`config.mk`:
```
export PLATFORM = asap7
export DESIGN_NAME = amba_axi4_lite_rr_arbiter
export DESIGN_NICKNAME = d
export VERILOG_FILES = /design/src/rtl/amba_axi4_lite_rr_arbiter.sv
export SDC_FILE = /design/constraint.sdc
export NUM_CORES = 1
export LEC_CHECK = 0
export BUFFER_PORTS_ARGS = -buffer_cell BUFx3_ASAP7_75t_R
export CORE_AREA = 1 1 21.8 22
export CORNER = BC
export CTS_CLUSTER_SIZE = 24
export DETAILED_ROUTE_END_ITERATION = 10
export DIE_AREA = 0 0 22.8 23
export REMOVE_ABC_BUFFERS = 1
export SYNTH_ARGS = -nofsm -noshare
export SYNTH_HDL_FRONTEND = slang
export SYNTH_SLANG_ARGS = --single-unit
```
`constraint.sdc`:
```
# times in ps, capacitances in fF
create_clock -name ACLK -period 195 [get_ports ACLK]
set_input_delay 39 -clock ACLK [delete_from_list [all_inputs] [get_ports ACLK]]
set_output_delay 39 -clock ACLK [all_outputs]
set_load 2 [all_outputs]
```
`src/rtl/amba_axi4_lite_rr_arbiter.sv`:
```
// Two-manager AXI4-Lite round-robin arbiter onto a single subordinate.
// Write and read paths arbitrate independently, one transaction each.
module amba_axi4_lite_rr_arbiter #(
    parameter int ADDRESS_WIDTH = 32,
    parameter int DATA_WIDTH    = 64
) (
    input  logic                         ACLK,
    input  logic                         ARESETn,
    input  logic [1:0]                   M_AWVALID,
    output logic [1:0]                   M_AWREADY,
    input  logic [2*ADDRESS_WIDTH-1:0]   M_AWADDR,
    input  logic [5:0]                   M_AWPROT,
    input  logic [1:0]                   M_WVALID,
    output logic [1:0]                   M_WREADY,
    input  logic [2*DATA_WIDTH-1:0]      M_WDATA,
    input  logic [2*(DATA_WIDTH/8)-1:0]  M_WSTRB,
    output logic [1:0]                   M_BVALID,
    input  logic [1:0]                   M_BREADY,
    output logic [3:0]                   M_BRESP,
    input  logic [1:0]                   M_ARVALID,
    output logic [1:0]                   M_ARREADY,
    input  logic [2*ADDRESS_WIDTH-1:0]   M_ARADDR,
    input  logic [5:0]                   M_ARPROT,
    output logic [1:0]                   M_RVALID,
    input  logic [1:0]                   M_RREADY,
    output logic [2*DATA_WIDTH-1:0]      M_RDATA,
    output logic [3:0]                   M_RRESP,
    output logic                         S_AWVALID,
    input  logic                         S_AWREADY,
    output logic [ADDRESS_WIDTH-1:0]     S_AWADDR,
    output logic [2:0]                   S_AWPROT,
    output logic                         S_WVALID,
    input  logic                         S_WREADY,
    output logic [DATA_WIDTH-1:0]        S_WDATA,
    output logic [(DATA_WIDTH/8)-1:0]    S_WSTRB,
    input  logic                         S_BVALID,
    output logic                         S_BREADY,
    input  logic [1:0]                   S_BRESP,
    output logic                         S_ARVALID,
    input  logic                         S_ARREADY,
    output logic [ADDRESS_WIDTH-1:0]     S_ARADDR,
    output logic [2:0]                   S_ARPROT,
    input  logic                         S_RVALID,
    output logic                         S_RREADY,
    input  logic [DATA_WIDTH-1:0]        S_RDATA,
    input  logic [1:0]                   S_RRESP
);

    localparam int STRB_WIDTH = DATA_WIDTH / 8;

    typedef enum logic [1:0] {W_IDLE, W_ADDR, W_RESP} wstate_e;
    typedef enum logic [1:0] {R_IDLE, R_ADDR, R_DATA} rstate_e;

    wstate_e wstate_q, wstate_d;
    rstate_e rstate_q, rstate_d;
    logic    wgrant_q, wgrant_d;
    logic    rgrant_q, rgrant_d;
    logic    wptr_q, wptr_d;
    logic    rptr_q, rptr_d;
    logic    aw_done_q, aw_done_d;
    logic    w_done_q, w_done_d;

    logic w_addr, w_resp, r_addr, r_data;
    logic aw_hs, w_hs, b_hs, ar_hs, r_hs;

    // Single requester wins outright; a tie goes to the pointer.
    function automatic logic pick(input logic [1:0] req, input logic ptr);
        pick = (req == 2'b11) ? ptr : req[1];
    endfunction

    function automatic logic [1:0] route(input logic en, input logic g);
        route = {en & g, en & ~g};
    endfunction

    assign w_addr = (wstate_q == W_ADDR);
    assign w_resp = (wstate_q == W_RESP);
    assign r_addr = (rstate_q == R_ADDR);
    assign r_data = (rstate_q == R_DATA);

    assign S_AWVALID = w_addr & M_AWVALID[wgrant_q] & ~aw_done_q;
    assign S_WVALID  = w_addr & M_WVALID[wgrant_q] & ~w_done_q;
    assign M_AWREADY = route(w_addr & ~aw_done_q & S_AWREADY, wgrant_q);
    assign M_WREADY  = route(w_addr & ~w_done_q & S_WREADY, wgrant_q);
    assign S_BREADY  = w_resp & M_BREADY[wgrant_q];
    assign M_BVALID  = route(w_resp & S_BVALID, wgrant_q);
    assign M_BRESP   = {2{S_BRESP}};

    assign S_ARVALID = r_addr & M_ARVALID[rgrant_q];
    assign M_ARREADY = route(r_addr & S_ARREADY, rgrant_q);
    assign S_RREADY  = r_data & M_RREADY[rgrant_q];
    assign M_RVALID  = route(r_data & S_RVALID, rgrant_q);
    assign M_RDATA   = {2{S_RDATA}};
    assign M_RRESP   = {2{S_RRESP}};

    assign aw_hs = S_AWVALID & S_AWREADY;
    assign w_hs  = S_WVALID & S_WREADY;
    assign b_hs  = S_BVALID & S_BREADY;
    assign ar_hs = S_ARVALID & S_ARREADY;
    assign r_hs  = S_RVALID & S_RREADY;

    // Payload follows the held grant, so it keeps the last winner while idle.
    assign S_AWADDR = wgrant_q ? M_AWADDR[2*ADDRESS_WIDTH-1:ADDRESS_WIDTH]
                               : M_AWADDR[ADDRESS_WIDTH-1:0];
    assign S_AWPROT = wgrant_q ? M_AWPROT[5:3] : M_AWPROT[2:0];
    assign S_WDATA  = wgrant_q ? M_WDATA[2*DATA_WIDTH-1:DATA_WIDTH]
                               : M_WDATA[DATA_WIDTH-1:0];
    assign S_WSTRB  = wgrant_q ? M_WSTRB[2*STRB_WIDTH-1:STRB_WIDTH]
                               : M_WSTRB[STRB_WIDTH-1:0];
    assign S_ARADDR = rgrant_q ? M_ARADDR[2*ADDRESS_WIDTH-1:ADDRESS_WIDTH]
                               : M_ARADDR[ADDRESS_WIDTH-1:0];
    assign S_ARPROT = rgrant_q ? M_ARPROT[5:3] : M_ARPROT[2:0];

    always_comb begin
        wstate_d  = wstate_q;
        wgrant_d  = wgrant_q;
        wptr_d    = wptr_q;
        aw_done_d = aw_done_q;
        w_done_d  = w_done_q;
        unique case (wstate_q)
            W_IDLE: begin
                aw_done_d = 1'b0;
                w_done_d  = 1'b0;
                if (|M_AWVALID) begin
                    wgrant_d = pick(M_AWVALID, wptr_q);
                    wstate_d = W_ADDR;
                end
            end
            W_ADDR: begin
                aw_done_d = aw_done_q | aw_hs;
                w_done_d  = w_done_q | w_hs;
                if (aw_done_d && w_done_d) wstate_d = W_RESP;
            end
            W_RESP: begin
                if (b_hs) begin
                    wptr_d   = ~wgrant_q;
                    wstate_d = W_IDLE;
                end
            end
            default: wstate_d = W_IDLE;
        endcase
    end

    always_comb begin
        rstate_d = rstate_q;
        rgrant_d = rgrant_q;
        rptr_d   = rptr_q;
        unique case (rstate_q)
            R_IDLE: begin
                if (|M_ARVALID) begin
                    rgrant_d = pick(M_ARVALID, rptr_q);
                    rstate_d = R_ADDR;
                end
            end
            R_ADDR: if (ar_hs) rstate_d = R_DATA;
            R_DATA: begin
                if (r_hs) begin
                    rptr_d   = ~rgrant_q;
                    rstate_d = R_IDLE;
                end
            end
            default: rstate_d = R_IDLE;
        endcase
    end

    always_ff @(posedge ACLK or negedge ARESETn) begin
        if (!ARESETn) begin
            wstate_q  <= W_IDLE;
            rstate_q  <= R_IDLE;
            wgrant_q  <= 1'b0;
            rgrant_q  <= 1'b0;
            wptr_q    <= 1'b0;
            rptr_q    <= 1'b0;
            aw_done_q <= 1'b0;
            w_done_q  <= 1'b0;
        end else begin
            wstate_q  <= wstate_d;
            rstate_q  <= rstate_d;
            wgrant_q  <= wgrant_d;
            rgrant_q  <= rgrant_d;
            wptr_q    <= wptr_d;
            rptr_q    <= rptr_d;
            aw_done_q <= aw_done_d;
            w_done_q  <= w_done_d;
        end
    end

endmodule

```
# Word level (Yosys, flattened, before mapping)
# Index checks and enable logic that the tools add are counted.
[word_totals]
reg_bits = 10
in_bits = 369
output_inout_bits = 293
[op_classes]
order_cmp = 2
eq_ne = 12
n_mux = 28
bitwise_logic = 35
reduce_logical = 12
[op_table]
columns = ["operator", "count"]
rows = [
  ["$mux W32", 2],
  ["$mux W64", 1],
  ["$and A1 B1 Y1", 29],
  ["$mux W1", 12],
  ["$mux W2", 6],
  ["$pmux W2 S3", 2],
  ["$eq A2 B2 Y1 const B", 4],
  ["$mux W8", 1],
  ["$ne A2 B1 Y1 const B", 4],
  ["$reduce_and A2 Y1", 4],
  ["$mux W3", 2],
  ["$reduce_and A3 Y1", 2],
  ["$eq A2 B1 Y1 const B", 2],
  ["$logic_not A2 Y1", 2],
  ["$lt A1 B2 Y1 const B", 2],
  ["$ne A2 B2 Y1 const B", 2],
  ["$not A1 Y1", 4],
  ["$pmux W1 S2", 2],
  ["$reduce_or A2 Y1", 2],
  ["$or A1 B1 Y1", 2],
  ["$reduce_bool A2 Y1", 1],
  ["$logic_and A1 B1 Y1", 1],
]

# Depth between registers and ports, before layout
# Gate-level depths: netlist (run 1).
[logic_depth]
word_depth = 9
depth_mapped = 4
ltp_nobuf = 4

# Least setup slack after synthesis (run 1)
# OpenSTA, ideal clock, no wires.
[synth_timing]
path_type = "register to output"
start = "register wgrant_q"
end = "output port S_AWADDR[10]"
arrival_ps = 139.4
t_required_ps = 156.0
setup_slack_ps = 16.6
stages_incl_launch_ff = 5
path_buffers = 2
cell_sequence = "DFFASRHQNx1 INVx1 BUFx2 BUFx2 AO21x1"
[synth_between]
elab_chain_len = 1
[synth_rtl]
columns = ["element", "line", "text"]
rows = [
  ["start: declaration", "56", "logic wgrant_q, wgrant_d;"],
  ["start signal: assignment", "178", "wgrant_q <= wgrant_d;"],
  ["$mux W32", "102", "assign S_AWADDR = wgrant_q ? M_AWADDR[2*ADDRESS_WIDTH-1:ADDRESS_WIDTH]"],
  ["end: declaration", "30", "output logic [ADDRESS_WIDTH-1:0] S_AWADDR,"],
]
# Every way passes these cells.

# Worst setup path in the final report (run 1)
[layout_timing]
start = "register wgrant_q"
end = "output port S_AWVALID"
[layout_between]
elab_chain_len = 4
[layout_rtl]
columns = ["element", "line", "text"]
rows = [
  ["$mux W1 (implied by the code) (2 in a row)", "80", "assign S_AWVALID = w_addr & M_AWVALID[wgrant_q] & ~aw_done_q;"],
  ["$and A1 B1 Y1 (2 in a row)", "80", ""],
  ["end: declaration", "28", "output logic S_AWVALID,"],
]
# Every way passes these cells. The select of a mux whose other input is x is not followed.

==> results of run 1 <==
-- worst register-to-register path, delay by kind of cell, from the launching register on --
kind                   cells  stage delay [ps]
buffers and inverters      5               78
DFF                        1               45
AOI/OAI and AO/OA          3               71
-- routing by layer --
metal	vias to the layer above	share of wire (%)	global-route usage, %
M7	-	0.065	0
M6	28	5.4	5.70
M5	155	15	8.11
M4	400	26	13.7
M3	851	31	13.4
M2	3170	23	13.0
M1	2302	-	-
-- through the flow --
step                setup TNS [ps]  util [%]  hold WS (ps)  cells
floorplan                   -55145         -          22.1    370
global placement                 0      18.9          42.9   1001
detailed placement               0      18.9          42.9   1001
CTS                          -3182      20.8          10.4   1033
global route                 -4160      21.2          10.6   1040
finish                       -3319      21.2          9.94   1040
-- logic make-up after synthesis --
group	count (synthesis)	share of synthesized area, %
and+or+nand+nor	180	33.9
buffers and inverters	178	27.2
DFF	10	8.12
AOI/OAI and AO/OA	160	30.7
other	1	0.0937
-- cells in the final DEF, fill, tap and decap left out, drive strengths merged --
cell type  synthesis  layout
AND2             158     158
AND3              10      10
AND4               4       4
AO21             152     152
AO32               4       4
AOI221             1       1
BUF              168     515
DFFASRHQN         10      10
INV               10      11
NAND2              5       5
NOR2               1       1
OAI21              2       2
OAI22              1       1
OR3                2       2
TIEHI              1      10
-- power by group through the flow --
stage | sequential, mW | combinational, mW | clock [mW]
after global routing | 0.161 | 3.65 | 0.0920
after CTS | 0.158 | 3.43 | 0.0883
after floorplan | 0.270 | 1.23 | 0
final | 0.159 | 3.51 | 0.0886
after global placement | 0.168 | 2.89 | 0
after detailed placement | 0.168 | 2.89 | 0
-- state kept, by name, indices dropped and copies added, names as in the netlist --
signal	count
rstate_q	2
wptr_q	1
aw_done_q	1
wstate_q	2
rgrant_q	1
rptr_q	1
w_done_q	1
wgrant_q	1
-- timing repair --
action                                  CTS  global route
resized for setup                       112            30
hold endpoints to repair                 10             0
setup buffers                            16             6
cloned                                   11             5
hold buffers                              1             0
pin swaps                                54            31
endpoints found under the setup margin  156           156
-- final timing paths --
path	startpoint	endpoint	slack (ps)	cells past startpoint
worst max register to register	wgrant_q	wstate_q[1]	-3	8
min in group ACLK	S_ARREADY	rstate_q[1]	15	2
worst min-delay path	ARESETn	rstate_q[1]	10	2
worst min register to register	wptr_q	wptr_q	50	2
max in group asynchronous	ARESETn	wstate_q[1]	173	2
worst max-delay path	wgrant_q	S_AWVALID	-30	6
-- area by class of cell --
class                      instances  area [um2]
timing repair buffer             511        48.5
multi-input combinational        340        32.8
timing repair inverter             1       0.146
tap                              154        4.49
tie                               10       0.437
inverter                          10       0.627
sequential                        10        3.79
clock buffer                       4       0.481
fill                            1795         340
==> results.json, run 1 <==
{
  "m3_length_um": 1440,
  "crit_path_top_delay_cell": "DFFASRHQNx1",
  "synthDistinctLibCells": 15,
  "critPathMaxStageDelay_ps": 46,
  "post_drt_wl_per_cell_um": 4.46,
  "p_per_area_nw_per_um2": 41100,
  "yosysMostFrequentCell": "BUFx2",
  "vias": 6906,
  "dieArea_um2": 524,
  "fp.coreArea_um2": 431,
  "die_x_um": 22.8,
  "dr.first_iter.drc_count": 87,
  "critPathTopFamily": "buffers and inverters",
  "leakage_nw": 67.4,
  "fin_skew_ps": 0.473,
  "syn_avg_cell_area_um2": 0.0882,
  "clock_latency_ps": 36,
  "drc": 0,
  "fin_crit_ps": 225,
  "seq_area_frac_synth_pct": 8.12,
  "synth-seq-cells": 10,
  "crit_arrival_ps": 186,
  "root_buffer": "BUFx4",
  "crit_fanout": 8,
  "rsz0062_at_grt": "yes",
  "vias_per_cell": 6.64,
  "ir_drop_mv": 8.06,
  "synthesis.area_um2": 46.7,
  "dpl_cell_area_um2": 81.5,
  "cts_tree": "built",
  "routed-wl-m4_um": 1190,
  "async_reset_ff_share_pct": 100,
  "fmax_mhz": 4450,
  "track_usage_pct": 10.0,
  "nets": 1256,
  "initial_core_util_pct": 10.8,
  "status": "complete, but fails checks",
  "grt_pass1_wl_um": 5830,
  "gp_congestion": 0.637,
  "cp_cell_sequence": "BUFx6f, INVx6, BUFx6f, AO21x1, AND3x1, BUFx3",
  "synth_cells": 529,
  "p_sw_share_pct": 40.9,
  "period_share_pct": 115,
  "synth.area.top_cells": "AND2x2, AO21x1, BUFx2, DFFASRHQNx1, AND3x1",
  "syn_to_final_growth_pct": 95.6,
  "path_class": "flip-flop to output port",
  "violations": "setup timing",
  "hold_path.class": "primary input to asynchronous set/reset pin",
  "path_buf_inv": 4,
  "h-tree-depth": 1,
  "hold_viol_final": 0,
  "diodes": 0,
  "cp_common_cell": "BUFx6f",
  "finish.instance_area_um2": 91.3,
  "yosysWarnings": 1,
  "ant_nets": 0,
  "clockBufferDepth": 2,
  "power_mw": 3.75,
  "clkPwrFrac_pct": 2.4,
  "setup_viol": 158,
  "rows": 77,
  "power_frac_comb_pct": 93.4,
  "finalMaxSlewViolations": 0,
  "routed_wl_um": 4640,
  "required_ps": 156,
  "cts-buffers-inserted": 3,
  "drv_cap": 0,
  "first_pass_iters": 4,
  "clkTransAtPathRegs_ps": 12,
  "port-buffer-count": 457,
  "ys.flop_type": "DFFASRHQNx1",
  "p_seq_share_pct": 4.2,
  "synth_top_cell_by_area": "AND2x2",
  "grt_pass1_vias": 6596,
  "cp-start-kind": "flip-flop",
  "power.switching_mw": 1.54,
  "die_h_um": 23,
  "critPathCaptureType": "output port",
  "p_int_mw": 2.22,
  "synth_top_area_share_pct": 29.6,
  "netlist_top_cells_count": "BUFx2, AND2x2, AO21x1",
  "fin_ws_ps": -29.5,
  "io_pins": 662,
  "worst_pin_slew_ps": 41.6,
  "relSlewSlack_pct": 87.0,
  "overflow": 0,
  "grt_start_max_net_pins": 45,
  "layout-drive-gt1-share_pct": 76.9,
  "hpwl_um": 4050,
  "wl_m2_um": 1060,
  "clkSinkCount": 10,
  "place_worst_setup_slack_ps": 3.25
}
Power figures use the tool's default switching activity.
==> run 2: changes to the inputs <==
Settings changed: ABC_AREA set to 1, CORE_AREA 1 1 21.8 22 to 1 1 21.5 21.7, DIE_AREA 0 0 22.8 23 to 0 0 22.5 22.7, PLACE_DENSITY set to 0.46.
==> run 2 against run 1 <==
Effect of this change: the flow still finishes with violations (setup timing); cell area up 4.2%; sequential power about the same; power up 2.2%; count of clock-buffer cells in the layout down 1; register-to-register slack better by 9.5 ps; die area down 2.6%; final cell count up 1.9%; wire length down 2.9%.
==> results.json, run 2 <==
{
  "status": "complete, but fails checks",
  "violations": "setup timing",
  "routed-wl-m4_um": 1300,
  "netlist_top_cells_count": "BUFx2, AND2x2, AO21x1",
  "wl_m2_um": 1110,
  "required_ps": 156,
  "seq_area_frac_synth_pct": 7.85,
  "synthesis.area_um2": 48.3,
  "crit_fanout": 8,
  "track_usage_pct": 9.96,
  "power_frac_comb_pct": 94.3,
  "fin_crit_ps": 227,
  "m3_length_um": 1280,
  "rr_endpoint": "wptr_q",
  "rows": 76,
  "critPathCaptureType": "output port",
  "yosysWarnings": 1,
  "synth-adder-area-share_pct": 0,
  "first_pass_iters": 3,
  "final_common_cell": "BUFx3",
  "p_sw_share_pct": 40.3,
  "drc": 0,
  "crit_arrival_ps": 188,
  "port-buffer-count": 457,
  "leakage_nw": 72.3,
  "cts_tree": "built",
  "r2r_start": "wgrant_q",
  "async_reset_ff_share_pct": 100,
  "ff2ff_setup_slack_ps": 6,
  "power.switching_mw": 1.55,
  "grt_pass1_wl_um": 5570,
  "synth_cells": 545,
  "nets": 1279,
  "fin_ws_ps": -32.2,
  "vias_per_cell": 6.11,
  "p_int_mw": 2.29,
  "synth-seq-cells": 10,
  "layout-drive-gt1-share_pct": 75.9,
  "synth_top_cell_by_area": "AND2x2",
  "diodes": 0,
  "synth_top_area_share_pct": 27.4,
  "power_mw": 3.84,
  "synth-simple-area-share_pct": 34.7,
  "cts-buffers-inserted": 3,
  "dpl_cell_area_um2": 82.8,
  "ys.flop_type": "DFFASRHQNx1",
  "die_h_um": 22.7,
  "die_x_um": 22.5,
  "finalMaxSlewViolations": 0,
  "clkSinkCount": 10,
  "synth.area.top_cells": "AND2x2, AO21x1, BUFx2, DFFASRHQNx1, NOR2x1",
  "hold_viol_final": 0,
  "overflow": 0,
  "syn_avg_cell_area_um2": 0.0886,
  "relSlewSlack_pct": 88.1,
  "ir_drop_mv": 11.0,
  "yosysMostFrequentCell": "BUFx2",
  "ff2ff_path_depth": 9,
  "vias": 6475,
  "drv_cap": 0,
  "fin_skew_ps": 1.56,
  "clockBufferDepth": 2,
  "p_per_area_nw_per_um2": 40300,
  "routed_wl_um": 4500,
  "rsz0062_at_grt": "yes",
  "fillers": 1935,
  "dieArea_um2": 511,
  "p_seq_share_pct": 4.1,
  "post_drt_wl_per_cell_um": 4.25,
  "clock_latency_ps": 36,
  "hold_path.class": "primary input to asynchronous set/reset pin",
  "period_share_pct": 116,
  "postLayoutCoreUtil_pct": 22.6,
  "initial_core_util_pct": 11.5,
  "synthXorXnorAreaFrac_pct": 0,
  "ant_nets": 0,
  "synthDistinctLibCells": 26,
  "hpwl_um": 3970,
  "setup_viol": 155,
  "final_cell_mix": "BUFx3, AO21x1, AND2x2, AND2x4, BUFx12f",
  "io_pins": 662,
  "reg.largest.list": "rstate_q (2), wstate_q (2)",
  "h-tree-depth": 1,
  "fp.coreArea_um2": 420,
  "grt_start_max_net_pins": 36,
  "gp_congestion": 0.632,
  "worst_pin_slew_ps": 37.9,
  "synth_comb_area_leader": "simple AND/OR/NAND/NOR gates",
  "path_class": "flip-flop to output port",
  "grt_pass1_vias": 6435,
  "clkPwrFrac_pct": 1.6,
  "fmax_mhz": 4400,
  "dr.first_iter.drc_count": 85,
  "finish.instance_area_um2": 95.1,
  "cp-start-kind": "flip-flop",
  "syn_to_final_growth_pct": 97.0,
  "synth-compound-area-share_pct": 29.7,
  "root_buffer": "BUFx4",
  "clkTransAtPathRegs_ps": 12
}
run 2: how the worst max path moves through the flow:
stage	slack [ps]	startpoint	endpoint
floorplan	-275	wgrant_q	wptr_q
global placement	6	wgrant_q	S_AWADDR[19]
detailed placement	6	wgrant_q	S_AWADDR[19]
CTS	-32	wgrant_q	S_AWADDR[19]
global route	-38	wgrant_q	S_AWADDR[20]
finish	-32	wgrant_q	S_BREADY
run 2: layer usage:
metal	up-vias	part of all wire (%)	GRT usage, %
M1	2341	-	-
M2	2967	25	13.6
M3	702	28	12.3
M4	345	29	15.2
M5	100	13	7.57
M6	20	4.9	4.86
M7	-	0.044	0
run 2: cell type report:
| class | count | area, um2 | area share (%) |
|---|---|---|---|
| clock buffer | 3 | 0.306 | 0.322 |
| inverter | 18 | 0.991 | 1.04 |
| multi-input combinational | 346 | 33.9 | 35.7 |
| sequential | 10 | 3.79 | 3.99 |
| tap | 152 | 4.43 | 4.66 |
| tie | 10 | 0.437 | 0.460 |
| timing repair buffer | 517 | 50.7 | 53.4 |
| timing repair inverter | 4 | 0.481 | 0.506 |
run 2: metrics by stage:
step                TNS, ps  worst slack, ps  hold WS, ps  instances
floorplan            -32940             -275         22.1        384
global placement          0             6.23         43.7       1013
detailed placement        0             6.05         43.7       1013
CTS                   -3689            -32.0         11.9       1047
global route          -4452            -38.2         11.9       1060
finish                -3511            -32.2         11.3       1060
run 2: kinds of logic after synthesis:
| kind of cell | Yosys count |
|---|---|
| AOI/OAI and AO/OA | 159 |
| buffers and inverters | 188 |
| DFF | 10 |
| other | 1 |
| and+or+nand+nor | 187 |
run 2: critical path, stage by stage, from the launching register on:
cell	delay, ps
DFFASRHQNx1	48
BUFx3	19
BUFx12f	17
INVx11	10
AND2x4	18
OA21x2	21
BUFx6f	14
run 2: power groups by stage:
| stage | logic (mW) | registers [mW] | clock network [mW] |
|---|---|---|---|
| 5_1_grt | 3.78 | 0.158 | 0.0683 |
| 6_report | 3.62 | 0.156 | 0.0624 |
| 3_5_place_dp | 2.84 | 0.162 | 0 |
| 3_3_place_gp | 2.85 | 0.162 | 0 |
| 4_1_cts | 3.37 | 0.157 | 0.0642 |
| 2_1_floorplan | 1.22 | 0.254 | 0 |
run 2: timing repair:
action / CTS / global route
hold buffers: 1 / 0
pin swaps: 46 / 63
hold endpoints to repair: 5 / 0
gates resized for setup: 95 / 64
endpoints found under the setup margin: 153 / 155
cloned: 15 / 10
setup buffers: 15 / 6
==> run 3: changes to the inputs <==
Settings changed: ABC_AREA 1 to not set, CORE_AREA 1 1 21.5 21.7 to 1.5 1.5 21.1 21.3, DIE_AREA 0 0 22.5 22.7 to 0 0 22.6 22.8, PLACE_DENSITY 0.46 to 0.48.
==> run 3 against run 2 <==
Effect of this change: the run still ends with setup timing unresolved; sequential power rose by 5%; register-to-register slack improved by 3 ps; sequential share of layout area rose by 0.36 points; clock skew fell by 1.2 ps; final cell count fell by 4.6%; die area rose by 0.89%; worst setup slack improved by 1.2 ps; critical path depth fell by 1; first-iteration DRC count fell by 8.2%.
==> results.json, run 3 (synthesized netlist as in run 1, its figures left out) <==
{
  "status": "complete, but fails checks",
  "violations": "setup timing",
  "finalMaxSlewViolations": 0,
  "ff2ff_setup_slack_ps": 9,
  "crit_arrival_ps": 187,
  "p_sw_share_pct": 41.5,
  "leakage_nw": 63.5,
  "ff2ff_path_depth": 8,
  "clock_latency_ps": 36,
  "period_share_pct": 116,
  "fin_skew_ps": 0.330,
  "drv_cap": 0,
  "gp_congestion": 0.645,
  "rr_endpoint": "wstate_q[1]",
  "clkSinkCount": 10,
  "layout-drive-gt1-share_pct": 76.5,
  "ir_drop_mv": 7.71,
  "path_class": "flip-flop to output port",
  "critPathCaptureType": "output port",
  "ant_nets": 0,
  "relSlewSlack_pct": 85.3,
  "grt_pass1_wl_um": 6200,
  "p_int_mw": 2.04,
  "routed_wl_um": 5090,
  "final_cell_mix": "BUFx3, AO21x1, AND2x2, AND2x4, BUFx6f",
  "routed-wl-m4_um": 1290,
  "die_h_um": 22.8,
  "m3_length_um": 1580,
  "fillers": 1798,
  "required_ps": 156,
  "rows": 72,
  "post_drt_wl_per_cell_um": 5.04,
  "io_pins": 662,
  "hold_path.class": "primary input to asynchronous set/reset pin",
  "syn_to_final_growth_pct": 87.1,
  "power_frac_comb_pct": 92.7,
  "p_per_area_nw_per_um2": 40000,
  "hold_viol_final": 0,
  "cts-buffers-inserted": 3,
  "nets": 1237,
  "initial_core_util_pct": 12.3,
  "hpwl_um": 4580,
  "cts_tree": "built",
  "grt_start_max_net_pins": 53,
  "h-tree-depth": 1,
  "r2r_start": "wgrant_q",
  "reg.largest.list": "rstate_q (2), wstate_q (2)",
  "track_usage_pct": 11.0,
  "rsz0062_at_grt": "yes",
  "diodes": 0,
  "postLayoutCoreUtil_pct": 23.0,
  "cp-start-kind": "flip-flop",
  "fp.coreArea_um2": 380,
  "final_common_cell": "BUFx3",
  "setup_viol": 154,
  "wl_m2_um": 1130,
  "power.switching_mw": 1.45,
  "p_seq_share_pct": 4.7,
  "overflow": 0,
  "regArea_um2": 3.79,
  "multi_input_area_um2": 31.9,
  "fin_ws_ps": -31.0,
  "fmax_mhz": 4430,
  "grt_pass1_vias": 6227,
  "dieArea_um2": 515,
  "crit_fanout": 10,
  "clockBufferDepth": 2,
  "clkPwrFrac_pct": 2.6,
  "first_pass_iters": 3,
  "die_x_um": 22.6,
  "fin_crit_ps": 226,
  "root_buffer": "BUFx4",
  "worst_pin_slew_ps": 47.1,
  "dr.first_iter.drc_count": 78,
  "clkTransAtPathRegs_ps": 12,
  "vias_per_cell": 6.39,
  "vias": 6464,
  "drc": 0,
  "port-buffer-count": 457,
  "power_mw": 3.49
}
[run 3: cell count changes in the layout (fill, tap and decap cells not counted), moves of 6 or more]
cell     delta
AND2x2     +22
AND2x4     -16
BUFx12f    -15
INVx1       -9
NOR2x1      -9
AO21x1      +6
BUFx3       -6
[run 3: through the flow]
stage / instances / area, um2 / setup slack (ps) / TNS, ps / hold WS (ps)
finish: 1011 / 87.3 / -31.0 / -3284 / 10.2
global placement: 987 / 80.8 / -3.22 / -6.92 / 43.6
floorplan: 370 / 34.8 / -452 / -55145 / 22.1
detailed placement: 987 / 80.8 / -1.60 / -11.9 / 43.5
global route: 1011 / 87.3 / -33.6 / -3986 / 11.1
CTS: 999 / 83.9 / -25.1 / -3196 / 10.6
[run 3: area by class of cell]
class	count	area share, %
Timing Repair Buffer	493	52.5
Sequential cell	10	4.34
Inverter	10	0.752
Tap cell	144	4.81
Multi-Input combinational cell	340	36.6
Clock buffer	4	0.551
Tie cell	10	0.501
[run 3: routing by layer]
metal,global-route usage [%],share of wire (%)
M2,13.1,22
M3,14.9,31
M4,15.1,25
M5,10.1,16
M6,6.22,5.6
M7,0,0.020
[run 3: critical path, stage by stage (launching register included)]
cell and delay, ps:
DFFASRHQNx1 47, BUFx3 25, BUFx12f 16, AND2x4 21, AO21x1 17, BUFx3 15
[run 3: timing repair]
action                                  in CTS  in global routing
gates resized for setup                     41                 53
hold endpoints to repair                    10                  0
setup buffers                                4                  4
endpoints found under the setup margin     157                157
cloned                                       3                  8
hold buffers                                 1                  0
pin swaps                                   40                 38
[run 3: worst max-delay path by stage]
stage | cells past startpoint | endpoint | slack, ps | start
2_1_floorplan | 3 | S_BREADY | -452 | wgrant_q
3_3_place_gp | 4 | S_WDATA[37] | -3 | wgrant_q
3_5_place_dp | 4 | S_WDATA[37] | -2 | wgrant_q
4_1_cts | 5 | S_AWADDR[20] | -25 | wgrant_q
5_1_grt | 6 | S_AWVALID | -34 | wgrant_q
6_report | 5 | S_AWADDR[20] | -31 | wgrant_q
[run 3: power by group through the flow]
stage / clock network, mW / logic [mW] / registers (mW)
after floorplan: 0 / 1.23 / 0.270
after detailed placement: 0 / 2.84 / 0.174
after CTS: 0.0895 / 3.03 / 0.166
after global routing: 0.0922 / 3.39 / 0.167
final: 0.0900 / 3.24 / 0.164
after global placement: 0 / 2.85 / 0.174
